$ cat config.mk
export PLATFORM = asap7
export DESIGN_NAME = seven_segment_reader_flat
export DESIGN_NICKNAME = d
export VERILOG_FILES = /design/src/rtl/seven_segment_reader_pkg.sv /design/src/rtl/seven_segment_reader_if.sv /design/src/rtl/seven_segment_pattern_decode.sv /design/src/rtl/seven_segment_reader.sv /design/src/flat_wrapper.sv
export SDC_FILE = /design/constraint.sdc
export NUM_CORES = 1
export LEC_CHECK = 0
export BUFFER_PORTS_ARGS = -buffer_cell BUFx2_ASAP7_75t_R
export CAP_MARGIN = 20
export CORE_MARGIN = 2
export CORE_UTILIZATION = 45
export CORNER = BC
export CTS_CLUSTER_DIAMETER = 25
export CTS_CLUSTER_SIZE = 30
export DETAILED_ROUTE_END_ITERATION = 12
export PLACE_DENSITY = 0.65
export SYNTH_ARGS = -nofsm -noshare
export SYNTH_HDL_FRONTEND = slang
export SYNTH_SLANG_ARGS = --single-unit
$ cat constraint.sdc
# times in ps, capacitances in fF
create_clock -name clk -period 260 [get_ports clk]
set_input_delay 26 -clock clk [delete_from_list [all_inputs] [get_ports clk]]
set_output_delay 26 -clock clk [all_outputs]
set_load 1 [all_outputs]
$ cat src/rtl/seven_segment_reader_pkg.sv
// Shared constants and types for the seven-segment bus reader.
// Segment order is A..G from bit 6 down to bit 0, active-high.
package seven_segment_pkg;

    localparam logic [6:0] SEG_0     = 7'b1111110;
    localparam logic [6:0] SEG_1     = 7'b0110000;
    localparam logic [6:0] SEG_2     = 7'b1101101;
    localparam logic [6:0] SEG_3     = 7'b1111001;
    localparam logic [6:0] SEG_4     = 7'b0110011;
    localparam logic [6:0] SEG_5     = 7'b1011011;
    localparam logic [6:0] SEG_6     = 7'b1011111;
    localparam logic [6:0] SEG_7     = 7'b1110000;
    localparam logic [6:0] SEG_8     = 7'b1111111;
    localparam logic [6:0] SEG_9     = 7'b1111011;
    localparam logic [6:0] SEG_BLANK = 7'b0000000;

    localparam logic [3:0] CODE_BLANK = 4'hA;
    localparam logic [3:0] CODE_ERR   = 4'hF;

    typedef enum logic {
        COLLECT = 1'b0,
        HOLD    = 1'b1
    } state_t;

endpackage

$ cat src/rtl/seven_segment_reader_if.sv
// Bundle of the display bus inputs and the frame output handshake.
// A frame transfers on every rising clock edge where frame_valid && frame_ready;
// while frame_valid is high and no transfer has happened, frame_bcd/frame_err are stable.
interface seven_segment_reader_if #(
    parameter int DIGITS = 4
);
    logic [6:0]          seg;
    logic [DIGITS-1:0]   dig_en;
    logic                frame_ready;
    logic                frame_valid;
    logic [4*DIGITS-1:0] frame_bcd;
    logic [DIGITS-1:0]   frame_err;
    logic                overrun;

    modport master (
        output seg, dig_en, frame_ready,
        input  frame_valid, frame_bcd, frame_err, overrun
    );

    modport slave (
        input  seg, dig_en, frame_ready,
        output frame_valid, frame_bcd, frame_err, overrun
    );
endinterface

$ cat src/rtl/seven_segment_pattern_decode.sv
// Combinational segment pattern to BCD code decoder.
// Build option SEG_READER_BLANK_EN: an all-dark pattern decodes to CODE_BLANK without error.
module seven_segment_pattern_decode
    import seven_segment_pkg::*;
(
    input  logic [6:0] pattern,
    output logic [3:0] code,
    output logic       err
);
    always_comb begin
        code = CODE_ERR;
        err  = 1'b1;
        case (pattern)
            SEG_0: begin code = 4'd0; err = 1'b0; end
            SEG_1: begin code = 4'd1; err = 1'b0; end
            SEG_2: begin code = 4'd2; err = 1'b0; end
            SEG_3: begin code = 4'd3; err = 1'b0; end
            SEG_4: begin code = 4'd4; err = 1'b0; end
            SEG_5: begin code = 4'd5; err = 1'b0; end
            SEG_6: begin code = 4'd6; err = 1'b0; end
            SEG_7: begin code = 4'd7; err = 1'b0; end
            SEG_8: begin code = 4'd8; err = 1'b0; end
            SEG_9: begin code = 4'd9; err = 1'b0; end
`ifdef SEG_READER_BLANK_EN
            SEG_BLANK: begin code = CODE_BLANK; err = 1'b0; end
`else
            SEG_BLANK: begin code = CODE_ERR; err = 1'b1; end
`endif
            default: begin code = CODE_ERR; err = 1'b1; end
        endcase
    end
endmodule

$ cat src/rtl/seven_segment_reader.sv
// Recovers BCD frames from a multiplexed seven-segment bus and hands them out on valid/ready.
// Optional build macro SEG_READER_BLANK_EN (handled in seven_segment_pattern_decode).
module seven_segment_reader
    import seven_segment_pkg::*;
#(
    parameter int DIGITS        = 4,
    parameter int STABLE_CYCLES = 3
) (
    input  logic                   clk,
    input  logic                   rst_n,
    seven_segment_reader_if.slave  bus,
    output state_t                 dbg_state
);
    localparam int              CW         = $clog2(STABLE_CYCLES + 1);
    localparam logic [CW-1:0]   STABLE_MAX = CW'(STABLE_CYCLES);

    logic [6:0]          seg_s1, seg_s2, seg_prev;
    logic [DIGITS-1:0]   en_s1, en_s2, en_prev;
    logic [CW-1:0]       cnt, cnt_next;
    logic                onehot, changed, capture;
    logic [3:0]          dec_code;
    logic                dec_err;
    logic [DIGITS-1:0]   mask;
    logic [4*DIGITS-1:0] work_bcd, frame_bcd_q;
    logic [DIGITS-1:0]   work_err, frame_err_q;
    logic                overrun_q;
    logic                mask_full, handshake, load, drop, frame_valid;
    state_t              state, state_next;

    always_ff @(posedge clk or negedge rst_n) begin
        if (!rst_n) begin
            seg_s1   <= '0;
            seg_s2   <= '0;
            seg_prev <= '0;
            en_s1    <= '0;
            en_s2    <= '0;
            en_prev  <= '0;
            cnt      <= '0;
        end else begin
            seg_s1   <= bus.seg;
            seg_s2   <= seg_s1;
            seg_prev <= seg_s2;
            en_s1    <= bus.dig_en;
            en_s2    <= en_s1;
            en_prev  <= en_s2;
            cnt      <= cnt_next;
        end
    end

    // A new dwell starts whenever the sample changes, so a saturated counter
    // that restarts at 1 must still be allowed to capture when STABLE_CYCLES is 1.
    always_comb begin
        onehot  = $onehot(en_s2);
        changed = (seg_s2 != seg_prev) || (en_s2 != en_prev);
        if (!onehot)
            cnt_next = '0;
        else if (changed)
            cnt_next = CW'(1);
        else if (cnt != STABLE_MAX)
            cnt_next = cnt + CW'(1);
        else
            cnt_next = cnt;
        capture = onehot && (cnt_next == STABLE_MAX) && (changed || (cnt != STABLE_MAX));
    end

    seven_segment_pattern_decode u_decode (
        .pattern (seg_s2),
        .code    (dec_code),
        .err     (dec_err)
    );

    always_ff @(posedge clk or negedge rst_n) begin
        if (!rst_n) begin
            mask     <= '0;
            work_bcd <= '0;
            work_err <= '0;
        end else begin
            mask <= (mask_full ? '0 : mask) | (capture ? en_s2 : '0);
            for (int i = 0; i < DIGITS; i++) begin
                if (capture && en_s2[i]) begin
                    work_bcd[4*i +: 4] <= dec_code;
                    work_err[i]        <= dec_err;
                end
            end
        end
    end

    always_ff @(posedge clk or negedge rst_n) begin
        if (!rst_n)
            state <= COLLECT;
        else
            state <= state_next;
    end

    always_comb begin
        state_next = state;
        case (state)
            COLLECT: if (mask_full) state_next = HOLD;
            HOLD:    if (!mask_full && handshake) state_next = COLLECT;
            default: state_next = COLLECT;
        endcase
    end

    // A frame finishing while one is still unaccepted is dropped, unless the
    // held frame leaves on this very edge, in which case the new one replaces it.
    always_comb begin
        mask_full   = &mask;
        frame_valid = (state == HOLD);
        handshake   = frame_valid && bus.frame_ready;
        load        = mask_full && ((state == COLLECT) || handshake);
        drop        = mask_full && (state == HOLD) && !handshake;
    end

    always_ff @(posedge clk or negedge rst_n) begin
        if (!rst_n) begin
            frame_bcd_q <= '0;
            frame_err_q <= '0;
            overrun_q   <= 1'b0;
        end else begin
            if (load) begin
                frame_bcd_q <= work_bcd;
                frame_err_q <= work_err;
            end
            if (drop)
                overrun_q <= 1'b1;
        end
    end

    assign bus.frame_valid = frame_valid;
    assign bus.frame_bcd   = frame_bcd_q;
    assign bus.frame_err   = frame_err_q;
    assign bus.overrun     = overrun_q;
    assign dbg_state       = state;
endmodule

$ cat src/flat_wrapper.sv
// flat-port wrapper written by rule: the top's interface ports become plain ports
module seven_segment_reader_flat import seven_segment_pkg::*;
#(
    parameter int DIGITS        = 4,
    parameter int STABLE_CYCLES = 3
)
  (clk, rst_n, dbg_state, bus_seg, bus_dig_en, bus_frame_ready, bus_frame_valid, bus_frame_bcd, bus_frame_err, bus_overrun);
  seven_segment_reader_if #(.DIGITS(DIGITS)) bus_i ();
  input  logic clk;
  input  logic rst_n;
  output state_t dbg_state;
  input wire logic [$bits(bus_i.seg)-1:0] bus_seg;
  input wire logic [$bits(bus_i.dig_en)-1:0] bus_dig_en;
  input wire logic [$bits(bus_i.frame_ready)-1:0] bus_frame_ready;
  output wire logic [$bits(bus_i.frame_valid)-1:0] bus_frame_valid;
  output wire logic [$bits(bus_i.frame_bcd)-1:0] bus_frame_bcd;
  output wire logic [$bits(bus_i.frame_err)-1:0] bus_frame_err;
  output wire logic [$bits(bus_i.overrun)-1:0] bus_overrun;
  assign bus_i.seg = bus_seg;
  assign bus_i.dig_en = bus_dig_en;
  assign bus_i.frame_ready = bus_frame_ready;
  assign bus_frame_valid = bus_i.frame_valid;
  assign bus_frame_bcd = bus_i.frame_bcd;
  assign bus_frame_err = bus_i.frame_err;
  assign bus_overrun = bus_i.overrun;
  seven_segment_reader #(.DIGITS(DIGITS), .STABLE_CYCLES(STABLE_CYCLES)) u_core (.clk(clk), .rst_n(rst_n), .bus(bus_i), .dbg_state(dbg_state));
endmodule
==> results.ini, run 1 <==
[outcome]
status=finished, final reports clean

[placement]
dp.cells=509
hpwl_um=645
globalplace.congestion=0.544
port_buffers=36

[power]
seq_power_share_pct=47.5
power_switching_uw=233
p_comb_share_pct=12.2
peakVddDrop_mv=4.65
netSwitchingFraction_pct=31.8
power_leakage_nw=29.1
p_int_uw=498
clkPwrFrac_pct=40.3
p_per_area_nw_per_um2=11400

[grt]
gr-usage-all-layers_pct=5.06
overflow=0
grt_pass1_wl_um=1480
grt_pass1_vias=3062
grt_max_degree=38

[synthesis]
synth-async-reset-ratio_pct=100
synth_seq_cells=81
syn_area_per_cell_um2=0.161
yosysWarningCount=1
synth-seq-area-share_pct=58.2
yosysUniqueCellTypes=31
yosys-top-cells-area=DFFASRHQNx1 (58%), OA21x2 (7.5%), INVx1 (5.6%)
netlist.area_leader.share_pct=58.2
synthesis.area_um2=52.8
yosysTopAreaCell=DFFASRHQNx1
synth_cells=328
ys.flop_type=DFFASRHQNx1

[sta]
slew_viol_final=0
timing.fmax_ghz=4.45
tightest_slew_ps=143
max_slew_margin_pct=55.4
min_period_ps=225
rsz0062_at_grt=false
fin_setup_tns_ps=0
finalSetupViolations=0
timing.final.crit_share_pct=86.5
hold_viol_final=0
finClkSkew_ps=3.35

[worst_setup_path]
start_kind=flip-flop
worst_setup_path_end_kind=flip-flop
critPathArrivalTime_ps=259
slowest_stage=DFFASRHQNx1
max_stage_delay_ps=67
reg2regPathDepth=5
path_cells=XOR2x2 -> OR4x2 -> NOR3x2 -> NAND2x1 -> OA21x2
worstPathMaxFanout=25
required_ps=295
worst-setup-path-type=reg2reg

[finish]
drive_above_1_share_pct=32.4
instances_no_fill=559
utilization_pct=56.5
layout_common_cells=DFFASRHQNx1 (81), TIEHIx1 (81), BUFx2 (70)
finalNetCount=490
syn_to_final_growth_pct=21.2
antenna_cells=0

[floorplanning]
io_pins=37
die_h_um=14.8
start_util_pct=46.6
die_area_um2=220
rows=39
fp.coreArea_um2=113
chipWidth_um=14.8

[detailed_routing]
antenna_left=0
first_pass_iters=3
drtIter0Drc=98
via_count=3305
wl_um=883
drc=0
viasPerCell=5.91
wl_per_cell_um=1.58

[clock_network]
clkLatencyLatePin_ps=48
cts_buffer_depth=2
ctsHoldBuffers=34
clk_pin_slew_worst_paths_ps=19
postCtsSetupRepairBufs=0
cts.sinks=81
clockRootBuffer=BUFx4
post_cts_resized=0
cts_tree=done
htree_levels=3
cts_made_buffers=9

[hold_path]
hp-class=in2async

[job]
drv_cap=0

==> critical path: cells and delay by family, from the launching register on <==
family | cells | cell delay (ps)
simple gates | 3 | 80
xor+xnor | 1 | 35
flops | 1 | 67
compound gates | 1 | 23
==> cell usage after synthesis, drive strengths merged (2+ instances only) <==
cell / number
DFFASRHQN: 81
INV: 68
OA21: 39
OR3: 26
AO21: 22
BUF: 18
OR4: 18
XOR2: 10
NAND2: 7
AND4: 5
NOR2: 5
AND3: 4
OAI21: 4
XNOR2: 4
AND5: 3
OR2: 3
AND2: 2
NAND3: 2
NOR3: 2
OA31: 2
==> logic make-up after synthesis <==
kind of cell | Yosys count | synth area share, %
buf+inv | 86 | 9.09
other cells | 1 | 0.0829
simple gates | 78 | 15.1
compound gates | 68 | 13.1
flops | 81 | 58.2
xor+xnor | 14 | 4.34
==> sequential cells by signal, indices dropped and copies added, names as in the netlist, 7 cells and up <==
register	count
u_core.bus.frame_bcd	16
u_core.work_bcd	16
u_core.seg_s2	7
u_core.seg_s1	7
u_core.seg_prev	7
==> final timing paths <==
kind	slack, ps	end	start
min in group clk	10	u_core.seg_s1[2]	bus_seg[2]
setup / recovery	35	u_core.work_bcd[14]	u_core.seg_s2[6]
hold reg to reg	29	u_core.en_s2[0]	u_core.en_s1[0]
hold / removal	8	u_core.work_bcd[15]	rst_n
max in group asynchronous	195	u_core.seg_prev[4]	rst_n
setup reg to reg	35	u_core.work_bcd[14]	u_core.seg_s2[6]
==> metal layers <==
layer,up-vias,wire (µm),GRT usage [%]
M3,145,451,10.3
M4,24,71,1.94
M6,0,0,0
M2,1865,344,10.9
M5,0,15,1.46
M1,1271,-,-
M7,-,0,0
==> through the flow <==
step / total power [mW] / worst slack [ps] / area, µm² / hold WS [ps]
floorplan: 0.414 / 63.6 / 56.2 / 9.10
global placement: 0.434 / 44.6 / 59.8 / 27.1
detailed placement: 0.435 / 40.9 / 59.8 / 27.2
CTS: 0.736 / 38.7 / 63.9 / 8.83
global route: 0.757 / 28.5 / 63.9 / 7.07
finish: 0.731 / 35.2 / 63.9 / 8.07
==> power groups by stage <==
stage,logic [mW],registers [mW],clock network [mW]
2_1_floorplan,0.0633,0.351,0
3_3_place_gp,0.0781,0.356,0
3_5_place_dp,0.0787,0.357,0
4_1_cts,0.0897,0.347,0.300
5_1_grt,0.0954,0.348,0.313
6_report,0.0895,0.347,0.295
==> final cells by class <==
cell class,instances,area [µm²]
fillers,584,49.2
flip-flops and latches,81,30.7
multi-input cells,160,17.2
repair buffers,75,5.60
tie cells,81,3.54
inverters,68,2.97
well taps,78,2.27
clock buffers,10,1.15
clock inverters,6,0.496
Power figures use the tool's default switching activity.
==> run 2: changes to the inputs <==
--- a/config.mk
+++ b/config.mk
@@ -13,7 +13,7 @@
 export CTS_CLUSTER_DIAMETER = 25
 export CTS_CLUSTER_SIZE = 30
 export DETAILED_ROUTE_END_ITERATION = 12
-export PLACE_DENSITY = 0.65
+export PLACE_DENSITY_LB_ADDON = 0.3
 export SYNTH_ARGS = -nofsm -noshare
 export SYNTH_HDL_FRONTEND = slang
 export SYNTH_SLANG_ARGS = --single-unit
==> constraint.sdc (replaced) <==
# times in ps, capacitances in fF
create_clock -name clk -period 263 [get_ports clk]
set_input_delay 26.3 -clock clk [delete_from_list [all_inputs] [get_ports clk]]
set_output_delay 26.3 -clock clk [all_outputs]
set_load 1 [all_outputs]
==> run 2 against run 1 <==
- first-iteration DRC count is 33% lower
- fmax is 0.31% lower
- register-to-register slack better by 2 ps
- highest routed layer unchanged
- non-clock buffer count is 1 higher
- sequential share of layout area is 0.098 points lower
- cell area is 0.21% higher
- combinational power is 1% lower
==> results.ini, run 2 (synthesis results as in run 1) <==
[outcome]
status=finished, final reports clean  ; unchanged

[sta]
max_slew_margin_pct=67.9  ; was 55.4%
finClkSkew_ps=3.13  ; was 3.35 ps
hold_viol_final=0  ; unchanged
hold_ws_ps=5.80  ; was 8.07 ps
finalSetupViolations=0  ; unchanged
timing.fmax_ghz=4.43  ; was 4.45 GHz
fin_setup_tns_ps=0  ; unchanged
tightest_slew_ps=103  ; was 143 ps
min_period_ps=225  ; about the same
rsz0062_at_grt=false  ; unchanged
timing.final.crit_share_pct=85.7  ; was 86.5%
slew_viol_final=0  ; unchanged

[floorplanning]
die_h_um=14.8  ; unchanged
chipWidth_um=14.8  ; unchanged
die_area_um2=220  ; unchanged
fp.coreArea_um2=113  ; unchanged
io_pins=37  ; unchanged
start_util_pct=46.6  ; unchanged
rows=39  ; unchanged

[power]
p_int_uw=500  ; was 498 µW
seq_power_share_pct=47.0  ; was 47.5%
power_leakage_nw=29.2  ; was 29.1 nW
clkPwrFrac_pct=40.9  ; was 40.3%
p_per_area_nw_per_um2=11400  ; about the same
netSwitchingFraction_pct=31.5  ; was 31.8%
power_switching_uw=230  ; was 233 µW
p_comb_share_pct=12.1  ; was 12.2%
peakVddDrop_mv=4.45  ; was 4.65 mV

[grt]
grt_pass1_wl_um=1420  ; was 1480 µm
grt_max_degree=60  ; was 38
grt_pass1_vias=3020  ; was 3062
gr-usage-all-layers_pct=4.82  ; was 5.06%
overflow=0  ; unchanged

[finish]
instances_no_fill=560  ; was 559
drive_above_1_share_pct=32.6  ; was 32.4%
layout_common_cells=DFFASRHQNx1 (81), TIEHIx1 (81), BUFx2 (72)  ; was DFFASRHQNx1 (81), TIEHIx1 (81), BUFx2 (70)
syn_to_final_growth_pct=21.5  ; was 21.2%
antenna_cells=0  ; unchanged
finalNetCount=491  ; was 490

[worst_setup_path]
worst_setup_path_end_kind=flip-flop  ; unchanged
start_kind=flip-flop  ; unchanged
required_ps=297  ; was 295 ps
worst-setup-path-type=reg2reg  ; unchanged
worstPathMaxFanout=25  ; unchanged
critPathArrivalTime_ps=260  ; was 259 ps

[detailed_routing]
via_count=3267  ; was 3305
viasPerCell=5.83  ; was 5.91
m4WireLength_um=61  ; was 71 µm
wl_um=869  ; was 883 µm
antenna_left=0  ; unchanged
first_pass_iters=2  ; was 3
drc=0  ; unchanged
drtIter0Drc=66  ; was 98
wl_per_cell_um=1.55  ; was 1.58 µm
wl_m3_um=447  ; was 451 µm
m2_length_um=348  ; was 344 µm

[clock_network]
cts.sinks=81  ; unchanged
cts_made_buffers=9  ; unchanged
clockRootBuffer=BUFx4  ; unchanged
cts_buffer_depth=2  ; unchanged
postCtsSetupRepairBufs=0  ; unchanged
htree_levels=3  ; unchanged
clkLatencyLatePin_ps=47  ; was 48 ps
cts_tree=done  ; unchanged
clk_pin_slew_worst_paths_ps=20  ; was 19 ps

[placement]
port_buffers=36  ; unchanged
dp.cells=508  ; was 509
globalplace.congestion=0.540  ; was 0.544
hpwl_um=635  ; was 645 µm

[hold_path]
hp-class=in2async  ; unchanged

[job]
drv_cap=0  ; unchanged

==> run 2: cell count changes in the layout (fill, tap and decap cells not counted), sizes merged <==
cell  change
BUF       +2
INV       -1
==> run 2: final timing paths <==
kind	from	end	slack, ps	depth (start not counted)
max reg2reg	u_core.seg_s2[6]	u_core.work_err[2]	38	5
max in group asynchronous	rst_n	u_core.seg_prev[6]	190	4
max	u_core.seg_s2[6]	u_core.work_err[2]	38	5
min reg2reg	u_core.en_s1[1]	u_core.en_s2[1]	28	1
min	rst_n	u_core.bus.frame_err[0]	6	3
min in group clk	bus_seg[6]	u_core.seg_s1[6]	11	4
==> run 2: stage by stage <==
stage                     worst slack [ps]  utilization, %  instance area, µm²  power [mW]
after floorplan                       66.6               -                56.2       0.409
after CTS                             41.5            56.6                64.1       0.733
after global placement                48.7            52.8                59.7       0.429
after detailed placement              45.4            52.8                59.7       0.430
final                                 37.5            56.6                64.1       0.730
after global routing                  32.2            56.6                64.1       0.753
==> run 2: area by class of cell <==
| class | count | area, µm² |
|---|---|---|
| clock buffers | 11 | 1.27 |
| multi-input cells | 160 | 17.2 |
| tie cells | 81 | 3.54 |
| fillers | 587 | 49.1 |
| inverters | 68 | 2.97 |
| clock inverters | 5 | 0.452 |
| repair buffers | 76 | 5.66 |
| flip-flops and latches | 81 | 30.7 |
| well taps | 78 | 2.27 |
==> run 2: power by group through the flow <==
stage / logic (mW) / clock network [mW] / registers, mW
2_1_floorplan: 0.0626 / 0 / 0.347
4_1_cts: 0.0889 / 0.301 / 0.343
3_5_place_dp: 0.0774 / 0 / 0.352
3_3_place_gp: 0.0766 / 0 / 0.352
6_report: 0.0886 / 0.298 / 0.343
5_1_grt: 0.0946 / 0.315 / 0.344
==> run 2: repair_timing <==
action	4_1_cts	5_1_grt
endpoints found under the hold margin	33	0
gates resized for setup	0	0
hold buffers	36	0
==> run 2: routing by layer <==
layer / vias up / part of all wire, % / track usage [%]
M7: - / 0 / 0
M6: 0 / 0 / 0
M5: 0 / 1.4 / 1.12
M4: 21 / 7.0 / 1.66
M3: 122 / 51 / 10.1
M2: 1850 / 40 / 10.6
M1: 1274 / - / -
==> run 2: worst max-delay path, stage by stage, from the launching register on <==
cell         delay [ps]
DFFASRHQNx1          67
XOR2x2               35
OR4x2                17
NOR3x2               30
NAND2x1              33
OA21x2               23
==> run 3: changes to the inputs <==
--- a/config.mk
+++ b/config.mk
@@ -13,6 +13,7 @@
 export CTS_CLUSTER_DIAMETER = 25
 export CTS_CLUSTER_SIZE = 30
 export DETAILED_ROUTE_END_ITERATION = 12
+export GPL_TIMING_DRIVEN = 0
 export PLACE_DENSITY_LB_ADDON = 0.3
 export SYNTH_ARGS = -nofsm -noshare
 export SYNTH_HDL_FRONTEND = slang
==> run 3 against run 2 <==
- non-clock buffer count grew 13
- total power grew 4.0%
- combinational power grew 13%
- die area is the same
- clock skew grew 0.30 ps
- cell area grew 2.7%
- largest cell class unchanged
==> results.ini, run 3 (synthesis results as in run 1) <==
[placement]
globalplace.congestion=0.522  ; was 0.540
hpwl_um=660  ; was 635 µm
port_buffers=36  ; unchanged

[finish]
finalNetCount=504  ; was 491
multi_input_area_um2=17.2  ; unchanged
antenna_cells=0  ; unchanged
drive_above_1_share_pct=34.3  ; was 32.6%
seq_area_um2=30.7  ; unchanged
layout_common_cells=DFFASRHQNx1 (81), TIEHIx1 (81), BUFx2 (78)  ; was DFFASRHQNx1 (81), TIEHIx1 (81), BUFx2 (72)
fill_cells=584  ; was 587
syn_to_final_growth_pct=24.8  ; was 21.5%

[detailed_routing]
antenna_left=0  ; unchanged
drc=0  ; unchanged
viasPerCell=5.83  ; about the same
wl_per_cell_um=1.55  ; about the same
first_pass_iters=4  ; was 2
wl_um=891  ; was 869 µm
drtIter0Drc=82  ; was 66
via_count=3341  ; was 3267

[floorplanning]
die_h_um=14.8  ; unchanged
rows=39  ; unchanged
io_pins=37  ; unchanged
chipWidth_um=14.8  ; unchanged
die_area_um2=220  ; unchanged
start_util_pct=46.6  ; unchanged
fp.coreArea_um2=113  ; unchanged

[power]
power_leakage_nw=31.1  ; was 29.2 nW
finalPower_uw=759  ; was 730 µW
peakVddDrop_mv=4.28  ; was 4.45 mV
p_per_area_nw_per_um2=11500  ; was 11400 nW/µm²

[sta]
timing.fmax_ghz=4.65  ; was 4.43 GHz
fin_setup_tns_ps=0  ; unchanged
timing.final.crit_share_pct=81.8  ; was 85.7%
hold_ws_ps=9.43  ; was 5.80 ps
tightest_slew_ps=138  ; was 103 ps
rsz0062_at_grt=false  ; unchanged
hold_viol_final=0  ; unchanged
slew_viol_final=0  ; unchanged
finalSetupViolations=0  ; unchanged
finClkSkew_ps=3.43  ; was 3.13 ps
min_period_ps=215  ; was 225 ps
max_slew_margin_pct=57.0  ; was 67.9%

[grt]
grt_max_degree=44  ; was 60
grt_pass1_wl_um=1460  ; was 1420 µm
gr-usage-all-layers_pct=4.97  ; was 4.82%
overflow=0  ; unchanged
grt_pass1_vias=3155  ; was 3020

[clock_network]
clockRootBuffer=BUFx4  ; unchanged
cts.sinks=81  ; unchanged
cts_tree=done  ; unchanged
cts_buffer_depth=2  ; unchanged
cts_made_buffers=9  ; unchanged
clk_pin_slew_worst_paths_ps=19  ; was 20 ps
post_cts_resized=0  ; unchanged
clkLatencyLatePin_ps=47  ; about the same
htree_levels=3  ; unchanged

[worst_setup_path]
worst-setup-path-type=reg2reg  ; unchanged
worst_setup_path_end_kind=flip-flop  ; unchanged
critical_path_depth=6  ; was 5
required_ps=297  ; about the same
start_kind=flip-flop  ; unchanged
crit_family=simple AND/OR/NAND/NOR gates  ; unchanged
max_stage_delay_ps=60  ; was 67 ps
worstPathMaxFanout=10  ; was 25
path_cells=AND4x1 -> NAND3x1 -> AND4x2 -> AND3x2 -> BUFx6f -> OA21x2  ; was XOR2x2 -> OR4x2 -> NOR3x2 -> NAND2x1 -> OA21x2
critPathArrivalTime_ps=249  ; was 260 ps
reg2regPathDepth=6  ; was 5
critPathBufInv=1  ; was 0
slowest_stage=DFFASRHQNx1  ; unchanged

[hold_path]
hp-class=in2async  ; unchanged

[job]
drv_cap=0  ; unchanged

[outcome]
status=finished, final reports clean  ; unchanged

==> run 3: cell types whose count changed in the layout (fill, tap and decap cells not counted), moves of 2 or more <==
| cell | change |
|---|---|
| BUFx12 | +2 |
| BUFx3 | +2 |
| INVx4 | -2 |
| BUFx2 | +6 |
| BUFx6f | +5 |
==> run 3: where the power goes <==
| part | internal, mW | switching [mW] | total, mW |
|---|---|---|---|
| logic | 0.0468 | 0.0534 | 0.100 |
| registers | 0.331 | 0.00787 | 0.339 |
| clock network | 0.161 | 0.159 | 0.320 |
==> run 3: worst reg2reg max path, stage by stage, from the launching register on <==
cell and delay [ps]:
DFFASRHQNx1 60, AND4x1 27, NAND3x1 16, AND4x2 35, AND3x2 29, BUFx6f 17, OA21x2 18
==> run 3: cell type report <==
type	instances	area share (%)
multi-input combinational	160	26.1
sequential	81	46.6
tap	78	3.46
tie	81	5.38
inverter	68	4.52
clock inverter	3	0.377
clock buffer	13	2.48
timing repair buffer	71	8.24
buffer	18	2.77
==> run 3: metrics by stage <==
step	setup WS [ps]	cells	utilization [%]	instance area [µm²]
final	47.9	573	58.2	65.8
after global placement	54.5	522	54.0	61.1
after CTS	49.6	572	58.1	65.8
after floorplan	66.6	408	-	56.2
after detailed placement	53.9	523	54.3	61.5
after global routing	41.7	573	58.2	65.8
==> run 3: metal layers <==
metal	track usage, %	routed length, µm	vias to the layer above	part of all wire (%)
M5	1.66	18	0	2.0
M7	0	0	-	0
M2	10.5	340	1880	38
M4	1.55	63	22	7.1
M1	-	-	1301	-
M3	10.5	469	138	53
M6	0	0	0	0
==> run 3: what timing repair did <==
action / CTS / global route
hold buffers: 33 / 1
setup buffers: 0 / 0
endpoints found under the hold margin: 11 / 1
endpoints found under the setup margin: 0 / 0
==> run 3: final timing paths <==
kind                                  start                  endpoint  slack, ps
max                        u_core.seg_s2[3]        u_core.work_bcd[7]         48
min                                   rst_n  u_core.bus.frame_bcd[14]          9
max reg2reg                u_core.seg_s2[3]        u_core.work_bcd[7]         48
min reg2reg                u_core.seg_s1[5]          u_core.seg_s2[5]         31
max in group asynchronous             rst_n        u_core.seg_prev[3]        179
min in group clk              bus_dig_en[1]           u_core.en_s1[1]         12
